## src/rtl/bitnet_result_wr_dma.sv

```systemverilog
// bitnet_result_wr_dma: AXI4 write-master DMA that drains the result stream into DDR
// using 4 KB-safe INCR bursts, one outstanding. Option macro: VIBEE_WR_DMA_ERR_ABORT_EN.
`default_nettype none

module bitnet_result_wr_dma #(
    parameter int ADDR_WIDTH = 64,
    parameter int DATA_WIDTH = 64,
    parameter int ID_WIDTH   = 4,
    parameter int MAX_BURST  = 256
) (
    input  logic                    clk,
    input  logic                    rst,
    input  logic                    start,
    input  logic [ADDR_WIDTH-1:0]   base_addr,
    input  logic [31:0]             total_beats,
    input  logic [DATA_WIDTH-1:0]   s_data,
    input  logic                    s_valid,
    output logic                    s_ready,
    output logic [ID_WIDTH-1:0]     m_axi_awid,
    output logic [ADDR_WIDTH-1:0]   m_axi_awaddr,
    output logic [7:0]              m_axi_awlen,
    output logic [2:0]              m_axi_awsize,
    output logic [1:0]              m_axi_awburst,
    output logic                    m_axi_awvalid,
    input  logic                    m_axi_awready,
    output logic [DATA_WIDTH-1:0]   m_axi_wdata,
    output logic [DATA_WIDTH/8-1:0] m_axi_wstrb,
    output logic                    m_axi_wlast,
    output logic                    m_axi_wvalid,
    input  logic                    m_axi_wready,
    input  logic [1:0]              m_axi_bresp,
    input  logic                    m_axi_bvalid,
    output logic                    m_axi_bready,
    output logic                    busy,
    output logic                    done,
    output logic                    error,
    output logic [31:0]             beats_written
);

    localparam int BYTES = DATA_WIDTH / 8;
    localparam int SIZE  = $clog2(BYTES);
    localparam logic [ADDR_WIDTH-1:0] ALIGN_MASK = ~(ADDR_WIDTH'(BYTES - 1));

    typedef enum logic [2:0] {
        S_IDLE = 3'd0,
        S_ADDR = 3'd1,
        S_DATA = 3'd2,
        S_RESP = 3'd3,
        S_DONE = 3'd4
    } state_t;

    state_t                  state, state_nxt;
    logic [ADDR_WIDTH-1:0]   addr;
    logic [31:0]             remaining;
    logic [8:0]              len;
    logic [8:0]              beat_cnt;
    logic [31:0]             page_beats;
    logic [31:0]             burst_len32;
    logic [8:0]              burst_len;
    logic                    beat_last;
    logic                    w_fire;

    // Beats left before the next 4 KB page; the burst is clipped to this.
    always_comb begin
        page_beats  = 32'((13'd4096 - {1'b0, addr[11:0]}) >> SIZE);
        burst_len32 = remaining;
        if (32'(MAX_BURST) < burst_len32) burst_len32 = 32'(MAX_BURST);
        if (page_beats < burst_len32)     burst_len32 = page_beats;
    end

    assign burst_len = burst_len32[8:0];
    assign beat_last = (beat_cnt == len - 9'd1);
    assign w_fire    = (state == S_DATA) && s_valid && m_axi_wready;

    assign m_axi_awid    = '0;
    assign m_axi_awsize  = 3'(SIZE);
    assign m_axi_awburst = 2'b01;
    assign m_axi_awaddr  = addr;
    assign m_axi_awlen   = (state == S_ADDR) ? 8'(burst_len - 9'd1) : 8'd0;
    assign m_axi_wstrb   = '1;
    assign m_axi_wdata   = (state == S_DATA) ? s_data : '0;
    assign m_axi_wlast   = (state == S_DATA) && beat_last;
    assign busy          = (state != S_IDLE);

    always_ff @(posedge clk or posedge rst) begin
        if (rst) state <= S_IDLE;
        else     state <= state_nxt;
    end

    always_comb begin
        state_nxt     = state;
        m_axi_awvalid = 1'b0;
        m_axi_wvalid  = 1'b0;
        s_ready       = 1'b0;
        m_axi_bready  = 1'b0;
        done          = 1'b0;
        case (state)
            S_IDLE: begin
                if (start) state_nxt = (total_beats == 32'd0) ? S_DONE : S_ADDR;
            end
            S_ADDR: begin
                m_axi_awvalid = 1'b1;
                if (m_axi_awready) state_nxt = S_DATA;
            end
            S_DATA: begin
                m_axi_wvalid = s_valid;
                s_ready      = m_axi_wready;
                if (w_fire && beat_last) state_nxt = S_RESP;
            end
            S_RESP: begin
                m_axi_bready = 1'b1;
                if (m_axi_bvalid) begin
                    if (remaining == 32'(len)) state_nxt = S_DONE;
                    else                       state_nxt = S_ADDR;
`ifdef VIBEE_WR_DMA_ERR_ABORT_EN
                    if (m_axi_bresp != 2'b00)  state_nxt = S_DONE;
`endif
                end
            end
            S_DONE: begin
                done      = 1'b1;
                state_nxt = S_IDLE;
            end
            default: state_nxt = S_IDLE;
        endcase
    end

    always_ff @(posedge clk or posedge rst) begin
        if (rst) begin
            addr          <= '0;
            remaining     <= '0;
            len           <= '0;
            beat_cnt      <= '0;
            error         <= 1'b0;
            beats_written <= '0;
        end else begin
            case (state)
                S_IDLE: begin
                    if (start) begin
                        addr          <= base_addr & ALIGN_MASK;
                        remaining     <= total_beats;
                        error         <= 1'b0;
                        beats_written <= '0;
                    end
                end
                S_ADDR: begin
                    if (m_axi_awready) begin
                        len      <= burst_len;
                        beat_cnt <= '0;
                    end
                end
                S_DATA: begin
                    if (w_fire) beat_cnt <= beat_last ? 9'd0 : beat_cnt + 9'd1;
                end
                S_RESP: begin
                    if (m_axi_bvalid) begin
                        beats_written <= beats_written + 32'(len);
                        remaining     <= remaining - 32'(len);
                        addr          <= addr + (ADDR_WIDTH'(len) << SIZE);
                        if (m_axi_bresp != 2'b00) error <= 1'b1;
                    end
                end
                default: ;
            endcase
        end
    end

endmodule

`default_nettype wire

```

## config.mk

```make
export PLATFORM = ihp-sg13g2
export DESIGN_NAME = bitnet_result_wr_dma
export DESIGN_NICKNAME = d
export VERILOG_FILES = /design/src/rtl/bitnet_result_wr_dma.sv
export SDC_FILE = /design/constraint.sdc
export NUM_CORES = 1
export LEC_CHECK = 0
export BUFFER_PORTS_ARGS = -buffer_cell sg13g2_buf_2
export CELL_PAD_IN_SITES_DETAIL_PLACEMENT = 2
export CELL_PAD_IN_SITES_GLOBAL_PLACEMENT = 2
export CORE_ASPECT_RATIO = 1.2
export CORE_MARGIN = 25
export CORE_UTILIZATION = 36
export CTS_BUF_LIST = sg13g2_buf_8
export DETAILED_ROUTE_END_ITERATION = 6
export PLACE_DENSITY = 0.89
export SLEW_MARGIN = 20
export SYNTH_ARGS = -nofsm -noshare
export SYNTH_HDL_FRONTEND = slang
export SYNTH_SLANG_ARGS = --single-unit
```

## constraint.sdc

```tcl
create_clock -name clk -period 6 [get_ports clk]
set_input_delay 0.9 -clock clk [delete_from_list [all_inputs] [get_ports clk]]
set_output_delay 0.9 -clock clk [all_outputs]
set_load 0.1 [all_outputs]
```

==> summary by stage, run 1 <==
Critical path
The cell with the largest stage delay on the worst path is nor4_1. The critical path contains buffers and inverters numbering 2 combined. Data on the critical path is required at its endpoint by between 5 and 6 ns.

The critical setup path kind is register to output pin. The longest individual stage delay on the worst path is just over 0.5 ns. The critical path goes through nor4_1 -> nand3b_1 -> nor2_1 -> o21ai_1 -> nand2_1 -> a21oi_1 -> a21o_1 -> nor2_2 -> buf_1 -> mux2_2 -> and2_1 -> buf_2.

Of all nets on the critical path, the largest fanout is 8. The worst setup path is captured at an output pin. The critical path arrival is 3.23 ns. The setup check on the worst reg-to-reg path leaves a slack of about 3.0 ns. The kind of launch point of the worst setup path is a register. The cell family contributing the most delay on the critical path is simple AND/OR/NAND/NOR gates.

Worst hold path
The kind of path behind the tightest hold check is register to register.

GRT
After global routing the overflow that remains totals 0. The number of antenna violations at the first check in global routing is 0. The global routing usage summed across all routing layers is between 10% and 20%. The first global-routing pass estimated 107000 um of wire.

The pin count of the biggest net entering global routing is 17. The via count of the first global-routing pass is 13300.

Synthesis
The area of the mapped netlist is between 0.02 and 0.025 mm2. By area the synthesized netlist is led by dfrbpq_1 35%, o21ai_1 6.8%, and2_1 4.7%. Summed over all instances, the cell type with the most area after synthesis is dfrbpq_1. In the synthesized netlist, the number of instances is 1541. By area, the combinational part of the netlist is dominated by simple AND/OR/NAND/NOR gates. In the synthesized netlist the dominant register cell turns out to be dfrbpq_1.

Summing the sequential cell areas from Yosys gives about a third of the chip area. The most used standard cell by instance count after synthesis is o21ai_1. The per-instance average area after synthesis is 13.4 um2. Of the total synthesized cell area, the portion taken by AND, OR, NAND and NOR gates is 33.1%. The number of distinct library cell variants in the gate-level netlist after synthesis is 40. After Yosys synthesis, XOR and XNOR cells account for 3.95% of the synthesized area. Measured against the total synthesized area, the mux share comes to approximately 1.9%. In the synthesized netlist, the cells that appear most often are 155 x o21ai_1, 147 x dfrbpq_1, 131 x buf_1.

For this run, the number of Yosys warnings is 1. The share of synthesized area in the top cell type comes to a little over a third. The total of flip-flops plus latches after synthesis is roughly 150. The synthesized netlist devotes 16.7% of its cell area to compound gates.

Timing
The worst clock skew on the final layout is 0.0156 ns. Setup slack closes at 1.87 ns. The minimum period implied by the final worst setup slack is ~4.1 ns. The final period utilization is 68.9%.

Setup repair after global routing left no endpoint under its margin. On the final layout, the worst hold slack is ~0.31 ns. Timing would allow up to about 0.24 GHz.

The number of max-fanout violations in the final report came to 1. For the pin with the worst max-slew slack, the measured transition is 0.587 ns. Setup violations remaining at the end of the flow were counted as 0. Setup total negative slack on the finished layout was measured at 0 ns. The total count of hold-check failures in the final report is 0. The number of slew-limit violations in the final report came to 0. The relative max-transition margin is between 70 and 80%.

Placed design
After legalization and detailed placement, the total HPWL measured between 50000 and 60000 um. The number of buffer cells added on primary ports is 338. OpenSTA, run right after detailed placement, puts the worst setup slack at roughly 2.2 ns.

The cell total after placement is about 1900. Once placement finished, the instance area stood at ~0.023 mm2. At the end of routability-driven placement, the weighted congestion stood at between 0.6 and 0.7.

Clocking
At the later pin of the worst-skew pair, clock insertion delay measures 0.32 ns. The buffer type at the clock tree root is buf_8. The clock passes through at most 3 buffers.

Clock-pin slew was measured on the worst setup and hold paths at around 0.040 ns. Counting the buffers created by CTS gives between 40 and 50. Buffers inserted to repair hold after CTS numbered 0. The number of clock sinks is approximately 150. The number of gates resized after CTS was 0. The post-CTS setup-driven buffer insertion count is 0.

TritonCTS built the clock tree. The clock tree synthesis step divided the H-tree into 5 levels.

Detailed routing
The routed length per instance is 37.4 um. For this block, the routed nets add up to between 70000 and 80000 um of wire. In the routed design, unresolved DRC markers number 0. Once detail routing completed, the nets flagged for antenna violations numbered 0. The routed via count divided by cell count is 6.61. The first routing iteration left slightly above 700 violations. The first TritonRoute pass finished after 4 iterations. The routed layout has 12800 vias.

Layout
The fraction of layout cells with a size suffix above 1 is about a fifth. At the end of the flow the core is filled with cells to 44.0%. The layout overhead on the synthesized area is 19.5%. For this run, the number of standard cells in the final layout without fillers is 1939. The final design instance area without fill is about 0.025 mm2. The count of inserted antenna diode cells is 0. The number of nets in the final layout is 2097.

Floorplanning
The die extent in x is 268 um. The total area inside the core boundary comes to around 0.056 mm2. For this floorplan the total number of well-tap instances is 0.

The area of the die is 0.0837 mm2. The initial standard-cell utilization of the core is 36.8%. The floorplan step set the die height to ~310 um. Pin placement for this block handled roughly 360 I/O pins. Row generation in the floorplan step produced 68 rows.

Job
Across the run, the number of max-cap violations was 0.

Run status
The run finished, with violations left. The final reports fail on fanout limit.

Power
IR analysis of the VDD net gives a maximum drop of slightly below 0.006 V. For this design the ratio of total power to cell area is around 280 mW/mm2. The analysis attributes to cell leakage a power of 2030 nW. The design draws approximately 7.0 mW.
report_power, final:
group	total [mW]	switching, mW	internal (mW)
clock	0.956	0.351	0.604
sequential	2.19	0.327	1.87
combinational	3.82	2.84	0.986
final timing paths:
path / startpoint / endpoint / cells past startpoint
min in group asynchronous: rst / m_axi_awaddr[53]$_DFFE_PP0P_ / 2
min: error$_DFFE_PP0P_ / error$_DFFE_PP0P_ / 2
max in group asynchronous: rst / beats_written[8]$_DFFE_PP0P_ / 7
max: m_axi_awaddr[3]$_DFFE_PP0P_ / m_axi_awlen[0] / 12
min reg2reg: error$_DFFE_PP0P_ / error$_DFFE_PP0P_ / 2
max reg2reg: m_axi_awaddr[3]$_DFFE_PP0P_ / len[1]$_DFFE_PP0P_ / 12
per-layer routing:
layer | wire length [um] | part of all wire (%) | track usage [%]
Metal2 | 39100 | 54 | 28.5
Metal3 | 31500 | 43 | 16.9
Metal4 | 1900 | 2.6 | 0.240
Metal5 | 11 | 0.015 | 0
logic make-up after synthesis:
kind of cell / count (synthesis)
multiplexers: 21
AND/OR/NAND/NOR: 731
XOR/XNOR: 56
buffers and inverters: 243
AO/OA/AOI/OAI: 341
flip-flops: 147
other: 2
cell type report:
cell class,instances,area (um2)
fillers,3876,31300
multi-input cells,1149,11500
flip-flops and latches,147,7200
repair buffers,487,4150
clock buffers,49,1160
inverters,74,403
tie cells,20,145
clock inverters,13,70.8
state kept, by name (all words and copies together) (netlist names):
signal / count
m_axi_awaddr: 61
beats_written: 32
remaining: 32
beat_cnt: 9
len: 9
state: 3
error: 1
tightest hold or removal path: cells and delay by family, from the launching register on:
kind	cells	cell delay, ns
buf+inv	1	0.04
compound gates	1	0.06
flops	1	0.18
cells in the final DEF, fill, tap and decap left out, types with 7 or more instances in the layout:
cell type,count
nand2_1,126
nand2b_1,34
buf_2,338
nor2_1,105
or4_1,18
nor2b_1,22
or3_1,13
nor3_1,50
nand3b_1,25
and2_1,106
xnor2_1,42
nor4_1,29
buf_8,49
nand4_1,41
a21oi_1,63
a221oi_1,23
buf_1,149
tiehi,11
tielo,9
inv_1,87
xor2_1,14
nor2_2,7
nand3_1,99
mux2_1,20
a22oi_1,77
or2_1,14
a21o_1,20
dfrbpq_1,147
and3_1,24
o21ai_1,155
No activity file was read; power rests on OpenSTA's default activity.
==> inputs of run 2 (changes only) <==
CORE_UTILIZATION = 33   (was 36)
PLACE_DENSITY = 0.82   (was 0.89)
clock period = 4.2 ns   (was 6 ns; I/O delays follow)
==> summary by stage, run 2 (same netlist as run 1, synthesis figures left out) <==
GRT
The global routing usage summed across all routing layers is between 10% and 20%. The via count of the first global-routing pass is ~14000. For this run the aggregate overflow at the end of global routing stands at 0. The number of antenna violations at the first check in global routing came to 0. The global-route wire length before repair is ~110000 um. The pin count of the biggest net entering global routing is 17.

Timing
The transition time at the pin with the least slew margin is between 0.5 and 0.6 ns. The final period utilization is between 80% and 90%. The total count of hold-check failures in the final report is 0. The total of endpoints with negative setup slack in the final report is 0. Setup repair after global routing left no endpoint under its margin. Headroom to the max-slew limit came out at between 70 and 80%.

Subtracting the final worst setup slack from the clock period gives between 3 and 4 ns. The maximum operating frequency is 0.282 GHz. The number of slew-limit violations in the final report came to 0. The worst clock skew on the final layout is between 0.006 and 0.007 ns. The setup TNS is 0 ns. The number of max-fanout violations in the final report was 1.

Clocking
CTS built an H-tree with a depth of 5. The CTS tree is built. The maximum number of buffers from clock root to sink is 3. The number of setup buffers added after CTS is 0. The number of instances resized during post-cts repair is 0. For this design, the sink count on the clock tree is 147. Clock tree synthesis inserted a total of between 40 and 50 buffers. Clock latency on the worst-skew pair, taken at its later pin, is around 0.31 ns. Clock tree synthesis selected as its root buffer the cell buf_8. The count of hold-fix buffers inserted at cts is 0. Clock-pin slew was measured on the worst setup and hold paths at about 0.03 ns.

Layout
The count of inserted antenna diode cells is 0. The leading cell type in the layout, fill and taps excluded is buf_2. The post-route netlist has about a fifth of its cells at a drive strength greater than 1. The layout overhead on the synthesized area is 19.6%. The final standard cell count with taps included and fillers excluded is approximately 2000.

Leaving out fill and tap cells, the most frequent cells in the layout are 339 x buf_2, 155 x o21ai_1, 153 x buf_1, 147 x dfrbpq_1, 126 x nand2_1. The flip-flop count of the largest register after layout is between 60 and 70. The number of nets in the final layout is around 2100.

Detailed routing
The first detailed-routing pass ran for 5 iterations. The routed via count divided by cell count is 6.51. Wire segments on Metal3 add up to between 30000 and 40000 um in the final route.

The total via count in the routed design is ~13000. The routed design uses 1610 um of Metal4 wire. The detail route stage leaves a number of antenna-violating nets equal to 0. The detailed-routing wirelength on Metal2 is roughly 39000 um. The wire length after detailed routing is about 73000 um. Dividing the detail-routed wire length by the instance count gives about 37 um. The initial detailed-routing violation count is roughly 740.

The post-detailed-route DRC marker count is 0.

Floorplanning
The die height is between 300 and 400 um. The tap cell count is 0. The area of the core is ~0.06 mm2. The die is between 200 and 300 um wide. The initial standard-cell utilization of the core is 33.8%.

The number of primary I/O pins is approximately 360. The area of the die is ~0.090 mm2. The initialized floorplan defines a little over 70 standard-cell rows.

Power
The clock share of power is 13.7%. The worst IR drop on VDD is about 0.0064 V. Summed over all nets, the switching power comes to approximately 5.0 mW. Combinational cells account for 55.0% of the total power.

The cell-internal power is about 4.9 mW. In this run the static leakage power is roughly 2300 nW. For this design the ratio of total power to cell area is around 400 mW/mm2. The sequential cell fraction of total power is about 31%. The total power is about 9.9 mW. Net switching is between 50% and 60% of the power.

Placed design
The congestion estimate from routability-driven global placement came to approximately 0.63. In this run the tool buffered the top-level ports with ~340 buffer cells. The cell total after placement is 1882. Once detailed placement completed, the half-perimeter wirelength came to slightly below 60000 um.

Critical path
On the worst path, the slowest cell contributes a delay of 0.45 ns. The kind of launch point of the worst setup path is a register. The required arrival time at the worst endpoint is about 3.6 ns. On the critical path, the stage with the largest delay is an instance of nor4_1.

In this run the worst path has a maximum fanout of 7. By startpoint and endpoint, the worst setup path is classified as register to output pin. The critical path arrival is roughly 2.9 ns.

Traced cell by cell, the critical path runs through nor4_1 -> nand3b_1 -> nor2_1 -> o21ai_1 -> nand2_1 -> a21oi_1 -> a21o_1 -> nor2_2 -> buf_1 -> mux2_2 -> and2_1 -> buf_2. The worst setup path is captured at an output pin. The worst-case register-to-register setup slack is 1.45 ns.

Worst hold path
The kind of path behind the tightest hold check is register to register.

Run status
The checks that failed: fanout limit. The run finished, with violations left.

Job
The count of max-cap constraint violations is 0.
-- run 2: cell types whose count changed in the layout (fill, tap and decap cells not counted), sizes merged --
cell	before	now
buf	536	541
-- run 2: worst paths after layout --
kind / from / to / depth (start not counted)
worst max-delay path: m_axi_awaddr[6]$_DFFE_PP0P_ / m_axi_awlen[0] / 12
worst min-delay path: error$_DFFE_PP0P_ / error$_DFFE_PP0P_ / 2
worst max register to register: m_axi_awaddr[4]$_DFFE_PP0P_ / m_axi_awaddr[42]$_DFFE_PP0P_ / 13
worst min register to register: error$_DFFE_PP0P_ / error$_DFFE_PP0P_ / 2
max in group asynchronous: rst / beats_written[13]$_DFFE_PP0P_ / 6
min in group asynchronous: rst / m_axi_awaddr[56]$_DFFE_PP0P_ / 2
-- run 2: critical path, delay by kind of cell (launching register included) --
| kind | cells | cell delay (ns) |
|---|---|---|
| compound gates | 3 | 0.37 |
| buf+inv | 2 | 0.36 |
| flops | 1 | 0.22 |
| mux | 1 | 0.22 |
| simple gates | 6 | 1.43 |
-- run 2: routing by layer --
metal   vias to the layer above  part of all wire (%)  global-route usage (%)
Metal1                     6251                     -                       -
Metal5                        -                     0                       0
Metal2                     6172                    53                    26.1
Metal3                      224                    45                    16.2
Metal4                        0                   2.2                   0.178
-- run 2: power groups by stage --
stage / Sequential (mW) / Clock [mW] / Combinational, mW
2_1_floorplan: 3.94 / 0 / 3.19
4_1_cts: 3.11 / 1.36 / 5.48
6_report: 3.12 / 1.36 / 5.47
3_5_place_dp: 3.12 / 0 / 5.44
3_3_place_gp: 3.09 / 0 / 5.29
5_1_grt: 3.18 / 1.43 / 5.88
-- run 2: layout make-up --
type                            count  area, um2
Tie cell                           20        145
Clock buffer                       49       1160
Clock inverter                     13       70.8
Inverter                           74        403
Sequential cell                   147       7200
Timing Repair Buffer              492       4190
Fill cell                        4318      36300
Multi-Input combinational cell   1149      11500
-- run 2: through the flow --
stage          util, %  instance area (um2)  hold WS [ns]  setup slack (ns)
2_1_floorplan        -                20700         0.283             0.856
3_3_place_gp      38.4                23400         0.283              1.06
3_5_place_dp      38.4                23400         0.286              1.03
4_1_cts           40.4                24600         0.300             0.668
5_1_grt           40.4                24600         0.318             0.442
6_report          40.4                24600         0.293             0.649
==> inputs of run 3 (changes only) <==
CORE_UTILIZATION = 30   (was 33)
PLACE_DENSITY = 0.79   (was 0.82)
clock period = 3.1 ns   (was 4.2 ns; I/O delays follow)
==> summary by stage, run 3 (same netlist as run 1, synthesis figures left out) <==
Detailed routing
The initial detailed-routing violation count is between 700 and 800. The detailed router put a total of 37900 um of wire on Metal2. The total iterations of the first detailed-routing run is 5. The routed via count divided by cell count is 6.40. After detailed routing, the average wire length per cell comes to approximately 37 um.

The total via count in the routed design is approximately 13000. Detailed routing placed a total of 1200 um of wire on Metal4. The detail route stage leaves a number of antenna-violating nets equal to 0. The total length of routed Metal3 wires is about 34000 um. The wire length after detailed routing is ~73000 um. After detailed routing, the number of remaining DRC violations is 0.

Floorplanning
The site row count is 75. The number of primary I/O pins is around 360. The flow inserted 0 tap cells. The area of the die is about 0.097 mm2. The floorplan step defined a core boundary enclosing 0.0676 mm2. The initial standard-cell utilization of the core is 30.4%.

The die extent in x is ~290 um. The die height is around 340 um.

Power
The power density over the cells is ~550 mW/mm2. Per report_power, the sequential group accounts for a little under a third of the total. The combinational share of power is between 50 and 60%.

The switching power as a share of total power is between 50% and 60%. VDD sags by at most about 0.0075 V. The leakage dissipation is 2730 nW.

The clock share of power is a little over an eighth. The switching component of the power is roughly 6.8 mW. The internal power of the cells totals 6.78 mW.

Clocking
The count of hold-fix buffers inserted at cts is 0. In this run the number of H-tree levels came out at 5. TritonCTS built the clock tree. Clock latency on the worst-skew pair, taken at its later pin, is 0.32 ns.

The tree is rooted in a buf_8. The clock passes through at most 3 buffers. The number of clock sinks is 147.

After clock tree synthesis, the clock-pin slew on the worst setup and hold paths is 0.03 ns. The total CTS buffers is between 40 and 50.

Timing
The total of endpoints with negative setup slack in the final report is 0. Subtracting the final worst setup slack from the clock period gives just under 3 ns. The total count of hold-check failures in the final report is 0. The number of max-fanout violations in the final report came to 1.

The worst clock skew on the final layout is about 0.0063 ns. In the post-route analysis, the smallest setup slack over all paths is 0.172 ns. Timing would allow up to about 0.34 GHz. Final hold analysis gives a worst-case slack of roughly 0.29 ns. In this run the tightest slew margin relative to its limit is roughly four fifths. Of the available clock period, the critical path in the final layout requires between 90% and 100%. The transition time at the pin with the least slew margin is about 0.48 ns.

The number of slew-limit violations in the final report is 0.

Critical path
The critical setup path kind is register to output pin. The maximum fanout along the worst path is 6. The worst-case register-to-register setup slack is between 0.6 and 0.7 ns.

The number of cells on the worst reg-to-reg path is 13. At the worst endpoint, the arrival time is around 2.5 ns. The sort of element at the end of the critical path is an output pin. The required arrival time at the worst endpoint is roughly 2.6 ns. STA classifies the critical path startpoint as a register.

GRT
The number of antenna violations at the first check in global routing is 0. The global-route wire length before repair is between 100000 and 150000 um. The global routing usage summed across all routing layers is 9.58%. The pin count of the biggest net entering global routing is 17.

The via count of the first global-routing pass was between 10000 and 15000. For this run the aggregate overflow at the end of global routing stands at 0.

Layout
0 antenna diodes ended up in the layout. The register with the most flip-flops in the layout has ~60 of them. The number of nets in the final layout is 2123.

The library cell used most frequently in the layout, excluding fill and tap cells, is buf_2. Leaving out fill and tap cells, the most frequent cells in the layout are 337 x buf_2, 167 x buf_1, 155 x o21ai_1, 147 x dfrbpq_1, 126 x nand2_1. The layout overhead on the synthesized area is 20.8%. The fraction of layout cells with a size suffix above 1 is between 20% and 30%. The final standard cell count with taps included and fillers excluded is a little under 2000.

Worst hold path
The kind of path behind the tightest hold check is register to register. The number of cells traversed by the worst hold path is 2.

Job
Max-cap violations in this run came to 0.

Placed design
The cell total after placement is roughly 1900. Buffers placed on the I/O ports in this run total about 340. At the end of routability-driven placement, the weighted congestion stood at approximately 0.64.

The sum of net half-perimeters after detailed placement is between 50000 and 60000 um. OpenSTA, run right after detailed placement, puts the worst setup slack at 0.262 ns.

Run status
The final reports fail on fanout limit. The run finished, with violations left.
==> run 3: changes by cell type in the layout (fill, tap and decap cells not counted), sizes merged <==
cell / delta
buf: +21
==> run 3: area by class of cell <==
cell class,count,area (um2)
multi-input cells,1149,11500
fillers,4857,42800
inverters,74,405
flip-flops and latches,147,7200
repair buffers,513,4420
clock buffers,49,1160
clock inverters,13,70.8
tie cells,20,145
==> run 3: final timing paths <==
| check | startpoint | endpoint |
|---|---|---|
| worst max-delay path | m_axi_awaddr[5]$_DFFE_PP0P_ | m_axi_awlen[0] |
| worst min register to register | error$_DFFE_PP0P_ | error$_DFFE_PP0P_ |
| max in group asynchronous | rst | beats_written[1]$_DFFE_PP0P_ |
| min in group asynchronous | rst | m_axi_awaddr[20]$_DFFE_PP0P_ |
| worst min-delay path | error$_DFFE_PP0P_ | error$_DFFE_PP0P_ |
| worst max register to register | m_axi_awaddr[3]$_DFFE_PP0P_ | m_axi_awaddr[48]$_DFFE_PP0P_ |
==> run 3: power by group through the flow <==
| stage | Sequential (mW) | Clock (mW) | Combinational [mW] |
|---|---|---|---|
| final | 4.21 | 1.85 | 7.52 |
| after global placement | 4.18 | 0 | 7.24 |
| after CTS | 4.20 | 1.87 | 7.49 |
| after floorplan | 5.33 | 0 | 4.32 |
| after global routing | 4.29 | 1.97 | 8.09 |
| after detailed placement | 4.22 | 0 | 7.44 |
==> run 3: worst max-delay path: stages, from the launching register on <==
cell      delay [ns]
dfrbpq_1        0.23
buf_1           0.14
or3_1           0.23
xnor2_1         0.15
a221oi_1        0.24
nand2b_1        0.12
nand3_1         0.07
a21oi_1         0.07
a21o_1          0.21
nor2_2          0.11
buf_2           0.13
mux2_2          0.20
and2_1          0.09
buf_4           0.14
==> run 3: what timing repair did <==
| action | 4_1_cts | 5_1_grt |
|---|---|---|
| pin swaps | 4 | 3 |
| endpoints found under the setup margin | 4 | 7 |
| setup buffers | 5 | 2 |
| gates resized for setup | 0 | 11 |
| gates cloned | 0 | 0 |
==> run 3: layer usage <==
layer	GRT usage (%)	vias to the layer above	share of wire [%]
Metal1	-	6296	-
Metal2	23.3	6105	52
Metal3	15.6	171	46
Metal4	0.149	0	1.6
Metal5	0	-	0
==> run 3: per-stage QoR <==
stage / instance area [um2] / power, mW / setup TNS (ns) / util [%]
finish: 24900 / 13.6 / 0 / 36.8
global route: 24900 / 14.4 / -0.113 / 36.8
CTS: 24800 / 13.6 / 0 / 36.6
detailed placement: 23500 / 11.7 / 0 / 34.8
global placement: 23500 / 11.4 / 0 / 34.8
floorplan: 20700 / 9.64 / 0 / -
